File: src/rtl/code_rom_pkg.sv
// Shared state encoding and default sizes for the code ROM load sequencer.
package code_rom_pkg;

    localparam int unsigned CODE_ROM_NUM_BYTES = 32;
    localparam int unsigned CODE_ROM_ADDR_W    = 12;

    typedef enum logic [1:0] {
        IDLE  = 2'd0,
        LOAD  = 2'd1,
        CHECK = 2'd2,
        DONE  = 2'd3
    } state_e;

endpackage

File: src/rtl/code_rom_load_ctr.sv
// Load-session byte counter: ROM write address, remaining-byte terminal compare and,
// when CODE_ROM_CHECKSUM_EN is defined, the running 8-bit modulo sum of accepted bytes.
module code_rom_load_ctr #(
    parameter int unsigned ADDR_W = 12
) (
    input  logic              clk,
    input  logic              reset_code_rom_n,
    input  logic              start_i,
    input  logic [ADDR_W-1:0] len_i,
    input  logic              inc_i,
`ifdef CODE_ROM_CHECKSUM_EN
    input  logic [7:0]        data_i,
    output logic [7:0]        sum_o,
`endif
    output logic [ADDR_W-1:0] cnt_o,
    output logic              last_o
);

    logic [ADDR_W-1:0] cnt_q, cnt_d;
    logic [ADDR_W-1:0] rem_q, rem_d;

    always_comb begin
        cnt_d = cnt_q;
        rem_d = rem_q;
        if (start_i) begin
            cnt_d = '0;
            rem_d = len_i;
        end else if (inc_i) begin
            cnt_d = cnt_q + ADDR_W'(1);
            rem_d = rem_q - ADDR_W'(1);
        end
    end

    always_ff @(posedge clk or negedge reset_code_rom_n) begin
        if (!reset_code_rom_n) begin
            cnt_q <= '0;
            rem_q <= '0;
        end else begin
            cnt_q <= cnt_d;
            rem_q <= rem_d;
        end
    end

    assign cnt_o  = cnt_q;
    // The byte being accepted while one remains is the last of the session.
    assign last_o = (rem_q == ADDR_W'(1));

`ifdef CODE_ROM_CHECKSUM_EN
    logic [7:0] sum_q, sum_d;

    always_comb begin
        sum_d = sum_q;
        if (start_i) begin
            sum_d = 8'h00;
        end else if (inc_i) begin
            sum_d = sum_q + data_i;
        end
    end

    always_ff @(posedge clk or negedge reset_code_rom_n) begin
        if (!reset_code_rom_n) begin
            sum_q <= 8'h00;
        end else begin
            sum_q <= sum_d;
        end
    end

    assign sum_o = sum_q;
`endif

endmodule

File: src/rtl/code_rom_sequencer.sv
// Shares the code ROM ports between the host byte loader and CPU word fetch.
// CODE_ROM_CHECKSUM_EN adds a CHECK phase that validates a trailing checksum byte.
//
// state | meaning
// IDLE  | CPU owns the ROM; word fetches served with one-cycle latency
// LOAD  | host bytes written to consecutive addresses from 0, CPU held
// CHECK | trailing checksum byte accepted (not written), CPU held
// DONE  | one-cycle load_done/load_err report, CPU still held
module code_rom_sequencer
    import code_rom_pkg::*;
#(
    parameter int unsigned NUM_BYTES = CODE_ROM_NUM_BYTES,
    parameter int unsigned ADDR_W    = CODE_ROM_ADDR_W
) (
    input  logic              clk,
    input  logic              reset_code_rom_n,
    input  logic              load_start,
    input  logic [ADDR_W-1:0] load_len,
    input  logic              host_valid,
    input  logic [7:0]        host_data,
    output logic              host_ready,
    output logic              load_busy,
    output logic              load_done,
    output logic              load_err,
    output logic              cpu_hold,
    input  logic              fetch_req,
    input  logic [ADDR_W-1:0] fetch_addr,
    output logic [31:0]       fetch_data,
    output logic              fetch_valid,
    output logic              rom_we,
    output logic [ADDR_W-1:0] rom_addr,
    output logic [7:0]        rom_wdata,
    input  logic [31:0]       rom_rdata
);

    localparam logic [ADDR_W:0] NUM_BYTES_W = (ADDR_W+1)'(NUM_BYTES);

    state_e            state_q, state_d;
    logic              err_q, err_d;
    logic [31:0]       fetch_data_q, fetch_data_d;
    logic              fetch_valid_q, fetch_valid_d;
    logic              ctr_start, ctr_inc, ctr_last;
    logic [ADDR_W-1:0] ctr_cnt;
    logic              fetch_oor;
`ifdef CODE_ROM_CHECKSUM_EN
    logic [7:0]        ctr_sum;
`endif

    code_rom_load_ctr #(
        .ADDR_W (ADDR_W)
    ) u_load_ctr (
        .clk              (clk),
        .reset_code_rom_n (reset_code_rom_n),
        .start_i          (ctr_start),
        .len_i            (load_len),
        .inc_i            (ctr_inc),
`ifdef CODE_ROM_CHECKSUM_EN
        .data_i           (host_data),
        .sum_o            (ctr_sum),
`endif
        .cnt_o            (ctr_cnt),
        .last_o           (ctr_last)
    );

    // Widened by one bit so addresses near the top of the range cannot wrap.
    assign fetch_oor = (({1'b0, fetch_addr} + (ADDR_W+1)'(3)) >= NUM_BYTES_W);

    always_comb begin
        state_d       = state_q;
        err_d         = err_q;
        fetch_data_d  = fetch_data_q;
        fetch_valid_d = 1'b0;
        ctr_start     = 1'b0;
        ctr_inc       = 1'b0;
        host_ready    = 1'b0;
        rom_we        = 1'b0;
        rom_addr      = '0;
        rom_wdata     = 8'h00;

        case (state_q)
            IDLE: begin
                if (load_start) begin
                    ctr_start = 1'b1;
                    err_d     = 1'b0;
                    if (load_len == '0) begin
                        state_d = DONE;
                    end else if ({1'b0, load_len} > NUM_BYTES_W) begin
                        state_d = DONE;
                        err_d   = 1'b1;
                    end else begin
                        state_d = LOAD;
                    end
                end else if (fetch_req) begin
                    rom_addr      = fetch_addr;
                    fetch_valid_d = 1'b1;
                    fetch_data_d  = fetch_oor ? 32'h0 : rom_rdata;
                end
            end
            LOAD: begin
                host_ready = 1'b1;
                if (host_valid) begin
                    rom_we    = 1'b1;
                    rom_addr  = ctr_cnt;
                    rom_wdata = host_data;
                    ctr_inc   = 1'b1;
`ifdef CODE_ROM_CHECKSUM_EN
                    if (ctr_last) state_d = CHECK;
`else
                    if (ctr_last) state_d = DONE;
`endif
                end
            end
            CHECK: begin
`ifdef CODE_ROM_CHECKSUM_EN
                host_ready = 1'b1;
                if (host_valid) begin
                    err_d   = (8'(ctr_sum + host_data) != 8'h00);
                    state_d = DONE;
                end
`else
                state_d = IDLE;
`endif
            end
            DONE: begin
                state_d = IDLE;
            end
            default: begin
                state_d = IDLE;
            end
        endcase
    end

    always_ff @(posedge clk or negedge reset_code_rom_n) begin
        if (!reset_code_rom_n) begin
            state_q       <= IDLE;
            err_q         <= 1'b0;
            fetch_data_q  <= 32'h0;
            fetch_valid_q <= 1'b0;
        end else begin
            state_q       <= state_d;
            err_q         <= err_d;
            fetch_data_q  <= fetch_data_d;
            fetch_valid_q <= fetch_valid_d;
        end
    end

    assign load_busy   = (state_q != IDLE);
    assign cpu_hold    = (state_q != IDLE);
    assign load_done   = (state_q == DONE);
    assign load_err    = (state_q == DONE) && err_q;
    assign fetch_data  = fetch_data_q;
    assign fetch_valid = fetch_valid_q;

endmodule

File: config.mk
export PLATFORM = asap7
export DESIGN_NAME = code_rom_sequencer
export DESIGN_NICKNAME = d
export VERILOG_FILES = /design/src/rtl/code_rom_pkg.sv /design/src/rtl/code_rom_load_ctr.sv /design/src/rtl/code_rom_sequencer.sv
export SDC_FILE = /design/constraint.sdc
export NUM_CORES = 1
export LEC_CHECK = 0
export BUFFER_PORTS_ARGS = -buffer_cell BUFx2_ASAP7_75t_R
export CORE_MARGIN = 1.2
export CORE_UTILIZATION = 50
export CORNER = TC
export CTS_BUF_LIST = BUFx8_ASAP7_75t_R BUFx16f_ASAP7_75t_R
export DETAILED_ROUTE_END_ITERATION = 8
export GPL_TIMING_DRIVEN = 0
export PLACE_DENSITY = 0.92
export SLEW_MARGIN = 20
export SYNTH_ARGS = -nofsm -noshare
export SYNTH_HDL_FRONTEND = slang
export SYNTH_SLANG_ARGS = --single-unit
File: constraint.sdc
# times in ps, capacitances in fF
create_clock -name clk -period 550 [get_ports clk]
set_clock_uncertainty 5 [all_clocks]
set_input_delay 110 -clock clk [delete_from_list [all_inputs] [get_ports clk]]
set_output_delay 110 -clock clk [all_outputs]
set_load 0.5 [all_outputs]
# Yosys cells after proc, flatten, opt, wreduce, memory -nomap -nowiden
# Index checks and enable logic that the tools add are counted.
# op_classes
addsub,3
magnitude_cmp,2
n_eq_ne,7
muxes,27
n_bitwise,1
n_reduce_logical,9
# ops
cell,n
$mux W12,7
$mux W32,1
$pmux W12 S2,1
$mux W8,2
$add A12 B2 Y13 const B,1
$ge A13 B6 Y1 const B,1
$add A12 B1 Y12 const B,1
$eq A12 B1 Y1 const B,1
$gt A12 B6 Y1 const B,1
$logic_not A12 Y1,1
$sub A12 B1 Y12 const B,1
$mux W1,10
$mux W2,5
$ne A2 B2 Y1 const B,3
$pmux W2 S3,1
$reduce_and A3 Y1,2
$eq A2 B2 Y1 const B,2
$reduce_bool A2 Y1,2
$eq A2 B1 Y1 const B,1
$logic_not A2 Y1,1
$reduce_and A2 Y1,1
$reduce_or A2 Y1,1
$logic_and A1 B1 Y1,1
$not A1 Y1,1
# totals
regBits,60
in_bits,69
word_cells,55

# Logic depth before layout (Yosys ltp)
# Gate-level depths: netlist of the first run.
# logic_depth
word_depth,5
mapped_depth,7
mapped_depth_nobuf,5

# Modules after synthesis
# From an unflattened synthesis of the first run, not the netlist that was laid out.
# hier_totals
hier_cells,337
hier_area_um2,49.703
# by_module_without_submodules
module,n_inst,cells_each,area_each_um2,seq_area_each_um2
code_rom_sequencer,1,204,29.802,13.647
code_rom_load_ctr,1,133,19.902,9.098

# Worst setup path after synthesis of the first run
# Ideal clock, no wire load.
# synth_path
kind,in2out
startpoint,input port load_start
endpoint,output port rom_addr[0]
arrival_time_ps,242.1
path_slack_ps,192.9
path_stages,5
path_buffers,2
path_cell_list,INVx1 > AND4x1 > BUFx3 > BUFx2 > AO32x1
# synth_between
elab_chain_cells,2
# synth_rtl
item,line_no,source
"start, declared",code_rom_sequencer.sv:17,"input logic load_start,"
$mux W12,code_rom_sequencer.sv:82,if (load_start) begin
$pmux W12 S2,code_rom_sequencer.sv:80,case (state_q)
"end, declared",code_rom_sequencer.sv:31,"output logic [ADDR_W-1:0] rom_addr,"
# Every way passes these cells.

# Final worst setup path of the first run
# layout_path
startpoint,input port host_valid
endpoint,output port rom_wdata[6]
# layout_between
elab_chain_cells,2
# layout_rtl
item,line_no,source
"start, declared",code_rom_sequencer.sv:19,"input logic host_valid,"
$mux W8,code_rom_sequencer.sv:101,if (host_valid) begin
$mux W8,code_rom_sequencer.sv:80,
"end, declared",code_rom_sequencer.sv:32,"output logic [7:0] rom_wdata,"
# Every way passes these cells.

==> results_dict.tcl, run 1 <==
set metrics [dict create \
    outcome "complete, no violations" \
    antenna_cells 0 \
    syn_inst 334 \
    min_path_type "reg -> reg" \
    route.detailed.drc 0 \
    power_density_mw_per_mm2 6826 \
    synthDistinctLibCells 37 \
    leakagePower_nw 48.75 \
    antenna_left 0 \
    synth_top_cell_by_area "DFFASRHQNx1" \
    avgSynthCellArea_um2 0.1399 \
    fmax_mhz 2395 \
    core_area_um2 90.83 \
    wl_mm 1.113 \
    dr.pass1.iters 4 \
    rsz0062_at_grt "no" \
    synth_top_area_share_pct 48.69 \
    drt_iter0_drc 129 \
    die-area_um2 145.6 \
    critPathKind "in -> out" \
    period_needed_ps 417.5 \
    synthTopCellsByCount "60 x DFFASRHQNx1, 59 x INVx1, 46 x AO21x1, 37 x NOR2x1, 16 x AO32x1" \
    worstPathArrival_ps 303 \
    rows 35 \
    dr_total_vias 3926 \
    grt_pass1_vias 3678 \
    path_max_fanout 10 \
    cts_buffer_depth 2 \
    slew-limit-headroom_pct 37.48 \
    grt_max_degree 61 \
    drv_slew 0 \
    cts_tree "built" \
    r2r_slack_ps 269 \
    worstSetupEndpointType "output pin" \
    wl_m4_um 154 \
    cts_hold_buf 0 \
    syn-cell-area_um2 46.71 \
    cts-root-buf "BUFx8" \
    drt-m2-wl_um 389 \
    cp-start-kind "input pin" \
    dr_wl_m3_um 508 \
    fp.dieH_um 12.07 \
    synth_area_leaders "DFFASRHQNx1 49%, AO21x1 8.6%, NOR2x1 6.9%, INVx1 5.5%, AO32x1 4.0%" \
    drive_gt1_share_pct 37.50 \
    htreeDepth 3 \
    numPortBuffers 127 \
    synth_most_common_cell "DFFASRHQNx1" \
    path_clk_slew_ps 15 \
    cts-resized-gates 0 \
    ys_seq_elements 60 \
    area_growth_pct 34.46 \
    globalRouteTotalUtil_pct 9.049 \
    cts.sinks 60 \
    post_cts.repair.setup_buffers 0 \
    synth_flop_cell "DFFASRHQNx1" \
    maxCapViolations 0 \
    finalCritPeriodShare_pct 75.91 \
    detail_route.wl_per_cell_um 1.837 \
    ir_drop_uv 2564 \
    yosysSeqAreaShare_pct 48.69 \
    die-width_um 12.07 \
    synth_warnings 1 \
    ioPinCount 128 \
    finalHoldViolCount 0 \
    grt_pass1_wl_mm 1.737 \
    hpwl_um 870.8 \
    start_util_pct 51.43 \
    clock_latency_ps 52 \
    routed.top_layer "M5" \
    globalplace.congestion 0.5327 \
    setup_viol 0 \
    synthArstFlopShare_pct 100.0 \
    grt-ovfl-total 0 \
    p_total_mw 0.4287 \
    tns_ps 0 \
    cp.required_ps 435 \
    worst_pin_slew_ps 200.1 \
    vias_per_cell 6.479 \
    cts_buffers 9 \
    nets 600 \
]
[per-layer routing]
metal | vias up | global-route usage [%]
M1 | 1465 | -
M2 | 2040 | 20.36
M3 | 357 | 17.04
M4 | 64 | 3.678
M5 | 0 | 3.624
M6 | 0 | 0
M7 | - | 0
[worst paths after layout]
kind,from,to,depth (start not counted)
max,host_valid,rom_wdata[6],7
min,u_load_ctr.cnt_o[10]$_DFFE_PN0P_,u_load_ctr.cnt_o[10]$_DFFE_PN0P_,1
max reg2reg,u_load_ctr.cnt_o[2]$_DFFE_PN0P_,u_load_ctr.cnt_o[9]$_DFFE_PN0P_,5
min reg2reg,u_load_ctr.cnt_o[10]$_DFFE_PN0P_,u_load_ctr.cnt_o[10]$_DFFE_PN0P_,1
max in group asynchronous,reset_code_rom_n,u_load_ctr.cnt_o[4]$_DFFE_PN0P_,1
min in group asynchronous,reset_code_rom_n,fetch_data[18]$_DFFE_PN0P_,1
[through the flow]
stage	utilization, %	worst slack [ps]	hold slack, ps	cell area (um2)	cells
after floorplan	-	192.9	54.38	49.30	393
after global placement	66.71	132.3	57.23	60.59	590
after detailed placement	66.71	132.5	56.85	60.59	590
after CTS	69.13	132.2	56.50	62.80	606
after global routing	69.15	122.8	58.56	62.81	606
final	69.15	132.5	56.99	62.81	606
[layout make-up]
cell class | instances | area [um2]
fill | 477 | 28.02
sequential | 60 | 22.74
multi-input combinational | 193 | 19.51
timing repair buffer | 127 | 9.273
inverter | 61 | 2.770
tie | 60 | 2.624
tap | 70 | 2.041
buffer | 19 | 1.648
clock buffer | 9 | 1.575
clock inverter | 7 | 0.6269
[state kept, by name, summed over array words and instances (netlist names)]
name,flops
state_q,2
u_load_ctr.rem_q,12
u_load_ctr.cnt_o,12
fetch_data,32
err_q,1
fetch_valid,1
[layout by cell type, fill, tap and decap left out, drive strengths merged, types with 3 or more instances in the layout]
| cell type | instances |
|---|---|
| OR5 | 3 |
| NOR2 | 37 |
| OR3 | 13 |
| OA211 | 6 |
| AO221 | 3 |
| OAI21 | 7 |
| AND4 | 5 |
| AO32 | 16 |
| INV | 68 |
| AND3 | 12 |
| AND2 | 13 |
| NAND2 | 7 |
| OR4 | 6 |
| AO21 | 46 |
| DFFASRHQN | 60 |
| TIEHI | 60 |
| XNOR2 | 3 |
| BUF | 155 |
[worst max-delay path, stage by stage]
cell    delay, ps
BUFx2          22
INVx1          20
OR3x2          52
INVx4          20
BUFx2          33
AND2x2         25
BUFx2          17
[logic make-up after synthesis]
group	Yosys count	share of synthesized area [%]
other	1	0.09363
and+or+nand+nor	102	20.51
AOI/OAI and AO/OA	88	20.22
xor gates and xnor gates	3	1.030
DFF	60	48.69
buffers and inverters	80	9.457
[where the power goes]
part	internal, mW	total (mW)	switching, mW
logic	0.0821	0.168	0.0856
registers	0.121	0.143	0.0222
clock network	0.0620	0.118	0.0563
total	0.265	0.429	0.164
Note: power is estimated with default switching activity, not from simulation.
==> inputs of run 2 (changes only) <==
ABC_AREA = 1   (was not set)
CORE_UTILIZATION = 48   (was 50)
PLACE_DENSITY = 0.91   (was 0.92)
clock period = 380 ps   (was 550 ps; I/O delays follow)
==> run 2 against run 1 <==
Setup slack lost 120 ps. Area after synthesis grew 16%. Cell area grew 14%. Largest cell class is now multi-input combinational cells. Count of clock-buffer cells in the layout is the same. Register-to-register slack lost 170 ps. Clock power grew 28%. Synthesized cell count grew 21%. Critical endpoint is now rom_addr[0].
==> results_dict.tcl, run 2 <==
set metrics [dict create \
    outcome "complete, no violations" \
    cts.sinks 60 \
    path_max_fanout 10 \
    nets 678 \
    busiest_layer "M2" \
    cts_tree "built" \
    synthArstFlopShare_pct 100.0 \
    ioPinCount 128 \
    synth_area_leaders "DFFASRHQNx1 42%, NAND2x1 13%, OAI21x1 9.7%, INVx1 4.8%, NOR2x1 4.8%" \
    drv_slew 0 \
    globalRouteTotalUtil_pct 8.953 \
    largest_reg_flops 32 \
    synth_warnings 1 \
    max_stage_delay_ps 78 \
    fin_ws_ps 9.357 \
    regArea_um2 22.74 \
    fillCellCount 537 \
    final_common_cell "BUFx2" \
    cp-start-kind "register" \
    synth_flop_cell "DFFASRHQNx1" \
    vias_per_cell 6.295 \
    antenna_left 0 \
    cp.required_ps 299 \
    groute.layer.m4.usage_pct 3.813 \
    rows 38 \
    synth_xor_xnor_area_share_pct 1.480 \
    dpl_worst_slack_ps 43.26 \
    power_density_mw_per_mm2 9424 \
    worstSetupEndpointType "output pin" \
    use_m3_pct 17.21 \
    cts_buffer_depth 2 \
    die-width_um 13.02 \
    synthTopCellsByCount "83 x NAND2x1, 60 x DFFASRHQNx1, 60 x INVx1, 45 x OAI21x1, 30 x NOR2x1" \
    grt_pass1_vias 4251 \
    leakagePower_nw 55.03 \
    rsz0062_at_grt "no" \
    path_clk_slew_ps 14 \
    finalHoldViolCount 0 \
    area_growth_pct 31.74 \
    path_cells "INVx3 -> NOR2x2 -> NAND2x1 -> BUFx6f -> NOR2x1 -> AO21x1 -> BUFx2" \
    synthDistinctLibCells 35 \
    grt_pass1_wl_mm 1.961 \
    detail_route.wl_per_cell_um 1.776 \
    numPortBuffers 127 \
    period_needed_ps 370.6 \
    yosys.area_share.simple_pct 28.40 \
    avgSynthCellArea_um2 0.1344 \
    wl_mm 1.224 \
    tns_ps 0 \
    p_total_mw 0.6724 \
    multi_input_area_um2 26.14 \
    drt_iter0_drc 68 \
    grt_max_degree 17 \
    grt-ovfl-total 0 \
    clock_latency_ps 52 \
    synth_comb_area_leader "simple AND/OR/NAND/NOR gates" \
    critPathBufInv 3 \
    dr_total_vias 4337 \
    cts_hold_buf 0 \
    final_cell_mix "138 x BUFx2, 83 x NAND2x1, 63 x INVx1" \
    synth_top_cell_by_area "DFFASRHQNx1" \
    hpwl_um 996.6 \
    slew-limit-headroom_pct 76.32 \
    drt-m2-wl_um 415 \
    yosysSeqAreaShare_pct 41.99 \
    synthAdderAreaFrac_pct 0 \
    fp.dieH_um 13.02 \
    critPathTopFamily "flip-flops" \
    fmax_mhz 2698 \
    finalCritPeriodShare_pct 97.54 \
    setup_viol 0 \
    use_m2_pct 19.59 \
    antenna_cells 0 \
    start_util_pct 50.14 \
    syn_inst 403 \
    globalplace.congestion 0.5581 \
    worst_pin_slew_ps 75.77 \
    cts_buffers 9 \
    drive_gt1_share_pct 31.97 \
    syn-cell-area_um2 54.17 \
    slowest_stage "DFFASRHQNx1" \
    dr.pass1.iters 3 \
    synth_most_common_cell "NAND2x1" \
    holdWs_ps 26.02 \
    worstPathArrival_ps 290 \
    ys_seq_elements 60 \
    core_area_um2 108.0 \
    min_path_type "in -> async" \
    die-area_um2 169.6 \
    htreeDepth 3 \
    route.detailed.drc 0 \
    synth_compound_area_share_pct 18.38 \
    cts-root-buf "BUFx8" \
    dr_wl_m3_um 561 \
    wl_m4_um 184 \
    synth_top_area_share_pct 41.99 \
    critPathKind "reg -> out" \
    maxCapViolations 0 \
    ir_drop_uv 3230 \
]
run 2: cell types whose count changed in the layout (fill, tap and decap cells not counted), sizes merged, moves of 10 or more:
cell | previous run | this run
AO21 | 46 | 14
AND2 | 13 | 3
OAI21 | 7 | 45
NAND2 | 7 | 87
BUF | 155 | 168
OR3 | 13 | 3
run 2: routing by layer:
layer,up-vias,share of wire (%)
M7,-,0
M6,0,0
M5,0,5.1
M4,66,15
M3,340,46
M2,2294,34
M1,1637,-
run 2: where the power goes:
| part | total [mW] | switching (mW) | leakage (nW) | internal, mW |
|---|---|---|---|---|
| Clock | 0.151 | 0.0676 | 2.38 | 0.0833 |
| Combinational | 0.324 | 0.179 | 43.7 | 0.145 |
| Sequential | 0.198 | 0.0284 | 8.96 | 0.169 |
run 2: cell families after synthesis:
group                  count (synthesis)
buffers and inverters                 88
flip-flops                            60
XOR/XNOR                               5
AO/OA/AOI/OAI                         87
other                                  1
AND/OR/NAND/NOR                      162
run 2: worst paths after layout:
path	to	cells past startpoint	slack, ps	start
worst max-delay path	rom_addr[0]	7	9	state_q[1]$_DFFE_PN0P_
worst min-delay path	fetch_data[7]$_DFFE_PN0P_	1	26	reset_code_rom_n
worst max register to register	u_load_ctr.cnt_o[8]$_DFFE_PN0P_	7	103	state_q[1]$_DFFE_PN0P_
worst min register to register	u_load_ctr.rem_q[5]$_DFFE_PN0P_	1	59	u_load_ctr.rem_q[5]$_DFFE_PN0P_
max in group asynchronous	u_load_ctr.cnt_o[6]$_DFFE_PN0P_	3	244	reset_code_rom_n
min in group clk	fetch_data[19]$_DFFE_PN0P_	3	42	rom_rdata[19]
run 2: cell type report:
class                   count  share of cell area (%)
multi-input cells         254                   36.64
flip-flops and latches     60                   31.88
repair buffers            136                   14.57
inverters                  65                   4.209
tie cells                  60                   3.678
plain buffers              23                   3.290
well taps                  76                   3.106
clock buffers               9                   2.207
clock inverters             6                  0.4291
run 2: worst reg2reg max path, delay by kind of cell, from the launching register on:
kind,cells,stage delay [ps]
and+or+nand+nor,5,132
DFF,1,78
buffers and inverters,2,43
run 2: repair_timing:
item                                    4_1_cts  5_1_grt
setup buffers                                 2        4
pin swaps                                     0        1
resized for setup                             2        2
endpoints found under the setup margin        1        7
run 2: stage by stage:
stage	cell area [um2]	util, %	std cells
3_5_place_dp	68.83	63.71	668
3_3_place_gp	68.22	63.14	665
5_1_grt	71.35	66.05	689
4_1_cts	70.95	65.67	685
6_report	71.35	66.05	689
2_1_floorplan	56.75	-	462
==> inputs of run 3 (changes only) <==
ABC_CLOCK_PERIOD_IN_PS = 380   (was not set)
CORE_ASPECT_RATIO = 0.5   (was not set)
==> run 3 against run 2 <==
Sequential share of layout area grew 0.53 points. Flip-flop and latch count is the same. Cell area shrank 1.6%. Non-clock buffer count shrank 6. Largest power group unchanged. Highest routed layer unchanged.
==> results_dict.tcl, run 3 (synthesized netlist as in run 2, its figures left out) <==
set metrics [dict create \
    drv_slew 0 \
    grt_max_degree 26 \
    worst_pin_slew_ps 107.8 \
    fp.dieH_um 9.911 \
    rr_worst_depth 8 \
    slowest_stage "DFFASRHQNx1" \
    grt-ovfl-total 0 \
    largest_reg_flops 32 \
    wl_mm 1.194 \
    critPathBufInv 3 \
    crit-reg2reg-launch "state_q[1]$_DFFE_PN0P_" \
    cp.depth 7 \
    min_path_type "in -> async" \
    rows 27 \
    path_cells "INVx3 -> NOR2x2 -> NAND2x2 -> BUFx6f -> NOR2x1 -> AO21x1 -> BUFx2" \
    drt_iter0_drc 77 \
    hpwl_um 961.6 \
    max_stage_delay_ps 74 \
    period_needed_ps 366.9 \
    htreeDepth 3 \
    final_cell_mix "138 x BUFx2, 82 x NAND2x1, 62 x INVx1" \
    vias_per_cell 6.486 \
    crit_start "state_q[1]$_DFFE_PN0P_" \
    clock_latency_ps 52 \
    route.detailed.drc 0 \
    worstSetupEndpointType "output pin" \
    path_clk_slew_ps 14 \
    nets 672 \
    timing.rr.end "u_load_ctr.rem_q[8]$_DFFE_PN0P_" \
    antenna_cells 0 \
    dr.pass1.iters 4 \
    final_common_cell "BUFx2" \
    cp-start-kind "register" \
    grt_pass1_wl_mm 1.899 \
    die-area_um2 172.7 \
    ir_drop_uv 3265 \
    start_util_pct 49.67 \
    drive_gt1_share_pct 31.52 \
    ioPinCount 128 \
    critPathKind "reg -> out" \
    dpl_worst_slack_ps 45.75 \
    tns_ps 0 \
    globalRouteTotalUtil_pct 8.524 \
    path_max_fanout 10 \
    finalCritPeriodShare_pct 96.55 \
    setup_viol 0 \
    fin_ws_ps 13.10 \
    area_growth_pct 29.58 \
    rsz0062_at_grt "no" \
    cts-root-buf "BUFx8" \
    maxCapViolations 0 \
    critPathTopFamily "flip-flops" \
    outcome "complete, no violations" \
    numPortBuffers 127 \
    fillCellCount 556 \
    power_density_mw_per_mm2 9395 \
    die-width_um 17.42 \
    leakagePower_nw 54.31 \
    cts_buffers 9 \
    grt_pass1_vias 4170 \
    cts.sinks 60 \
    r2r_slack_ps 110 \
    fmax_mhz 2726 \
    crit_path_end "rom_addr[0]" \
    detail_route.wl_per_cell_um 1.809 \
    cts_tree "built" \
    cp.required_ps 299 \
    antenna_left 0 \
    core_area_um2 109.0 \
    dr_total_vias 4281 \
    worstPathArrival_ps 286 \
    slew-limit-headroom_pct 66.31 \
    cts_buffer_depth 2 \
    globalplace.congestion 0.5627 \
    finalHoldViolCount 0 \
]
## run 3: cell type report
| type | instances | area, um2 | area share (%) |
|---|---|---|---|
| clock inverters | 5 | 0.2770 | 0.3947 |
| multi-input cells | 254 | 26.20 | 37.33 |
| tie cells | 60 | 2.624 | 3.739 |
| repair buffers | 130 | 9.871 | 14.06 |
| well taps | 54 | 1.575 | 2.243 |
| inverters | 65 | 3.003 | 4.279 |
| plain buffers | 23 | 2.318 | 3.303 |
| flip-flops and latches | 60 | 22.74 | 32.41 |
| clock buffers | 9 | 1.575 | 2.243 |
## run 3: where the power goes
part / total [mW] / internal [mW] / switching (mW)
Sequential: 0.196 / 0.169 / 0.0267
Combinational: 0.313 / 0.136 / 0.177
Clock: 0.151 / 0.0832 / 0.0676
Total: 0.659 / 0.388 / 0.271
## run 3: metrics by stage
step	power, mW	instances	area [um2]	hold WS [ps]	utilization, %
finish	0.6594	660	70.19	35.26	64.37
floorplan	0.4390	462	56.75	49.84	-
global placement	0.5002	643	67.58	58.41	61.97
global route	0.6844	660	70.19	35.00	64.37
CTS	0.6608	660	70.10	34.02	64.29
detailed placement	0.5063	645	68.10	60.09	62.45
## run 3: worst register-to-register path, stage by stage, from the launching register on
cell and delay, ps:
DFFASRHQNx1 72, BUFx3 27, AND3x1 26, BUFx6f 23, INVx5 13, NAND2x2 25, OAI21x1 17, AO21x1 29
NAND2x2 14
## run 3: repair_timing
item	in CTS	in global routing
gates cloned	0	0
setup buffers	1	0
hold buffers	0	0
pin swaps	0	0
setup endpoints to repair	1	7
resized for setup	2	2
## run 3: how the worst min path moves through the flow
| stage | start | end | slack (ps) | cells after the start |
|---|---|---|---|---|
| 2_1_floorplan | reset_code_rom_n | err_q$_DFFE_PN0P_ | 50 | 0 |
| 3_3_place_gp | u_load_ctr.rem_q[5]$_DFFE_PN0P_ | u_load_ctr.rem_q[5]$_DFFE_PN0P_ | 58 | 1 |
| 3_5_place_dp | u_load_ctr.rem_q[5]$_DFFE_PN0P_ | u_load_ctr.rem_q[5]$_DFFE_PN0P_ | 60 | 1 |
| 4_1_cts | reset_code_rom_n | fetch_data[30]$_DFFE_PN0P_ | 34 | 1 |
| 5_1_grt | reset_code_rom_n | fetch_data[29]$_DFFE_PN0P_ | 35 | 1 |
| 6_report | reset_code_rom_n | fetch_data[29]$_DFFE_PN0P_ | 35 | 1 |
## run 3: routing by layer
metal | global-route usage (%) | routed length [um] | up-vias
M7 | 0 | 0 | -
M6 | 0 | 0 | 0
M5 | 5.092 | 112 | 0
M4 | 2.648 | 104 | 119
M3 | 17.57 | 595 | 307
M2 | 16.48 | 382 | 2231
M1 | - | - | 1624
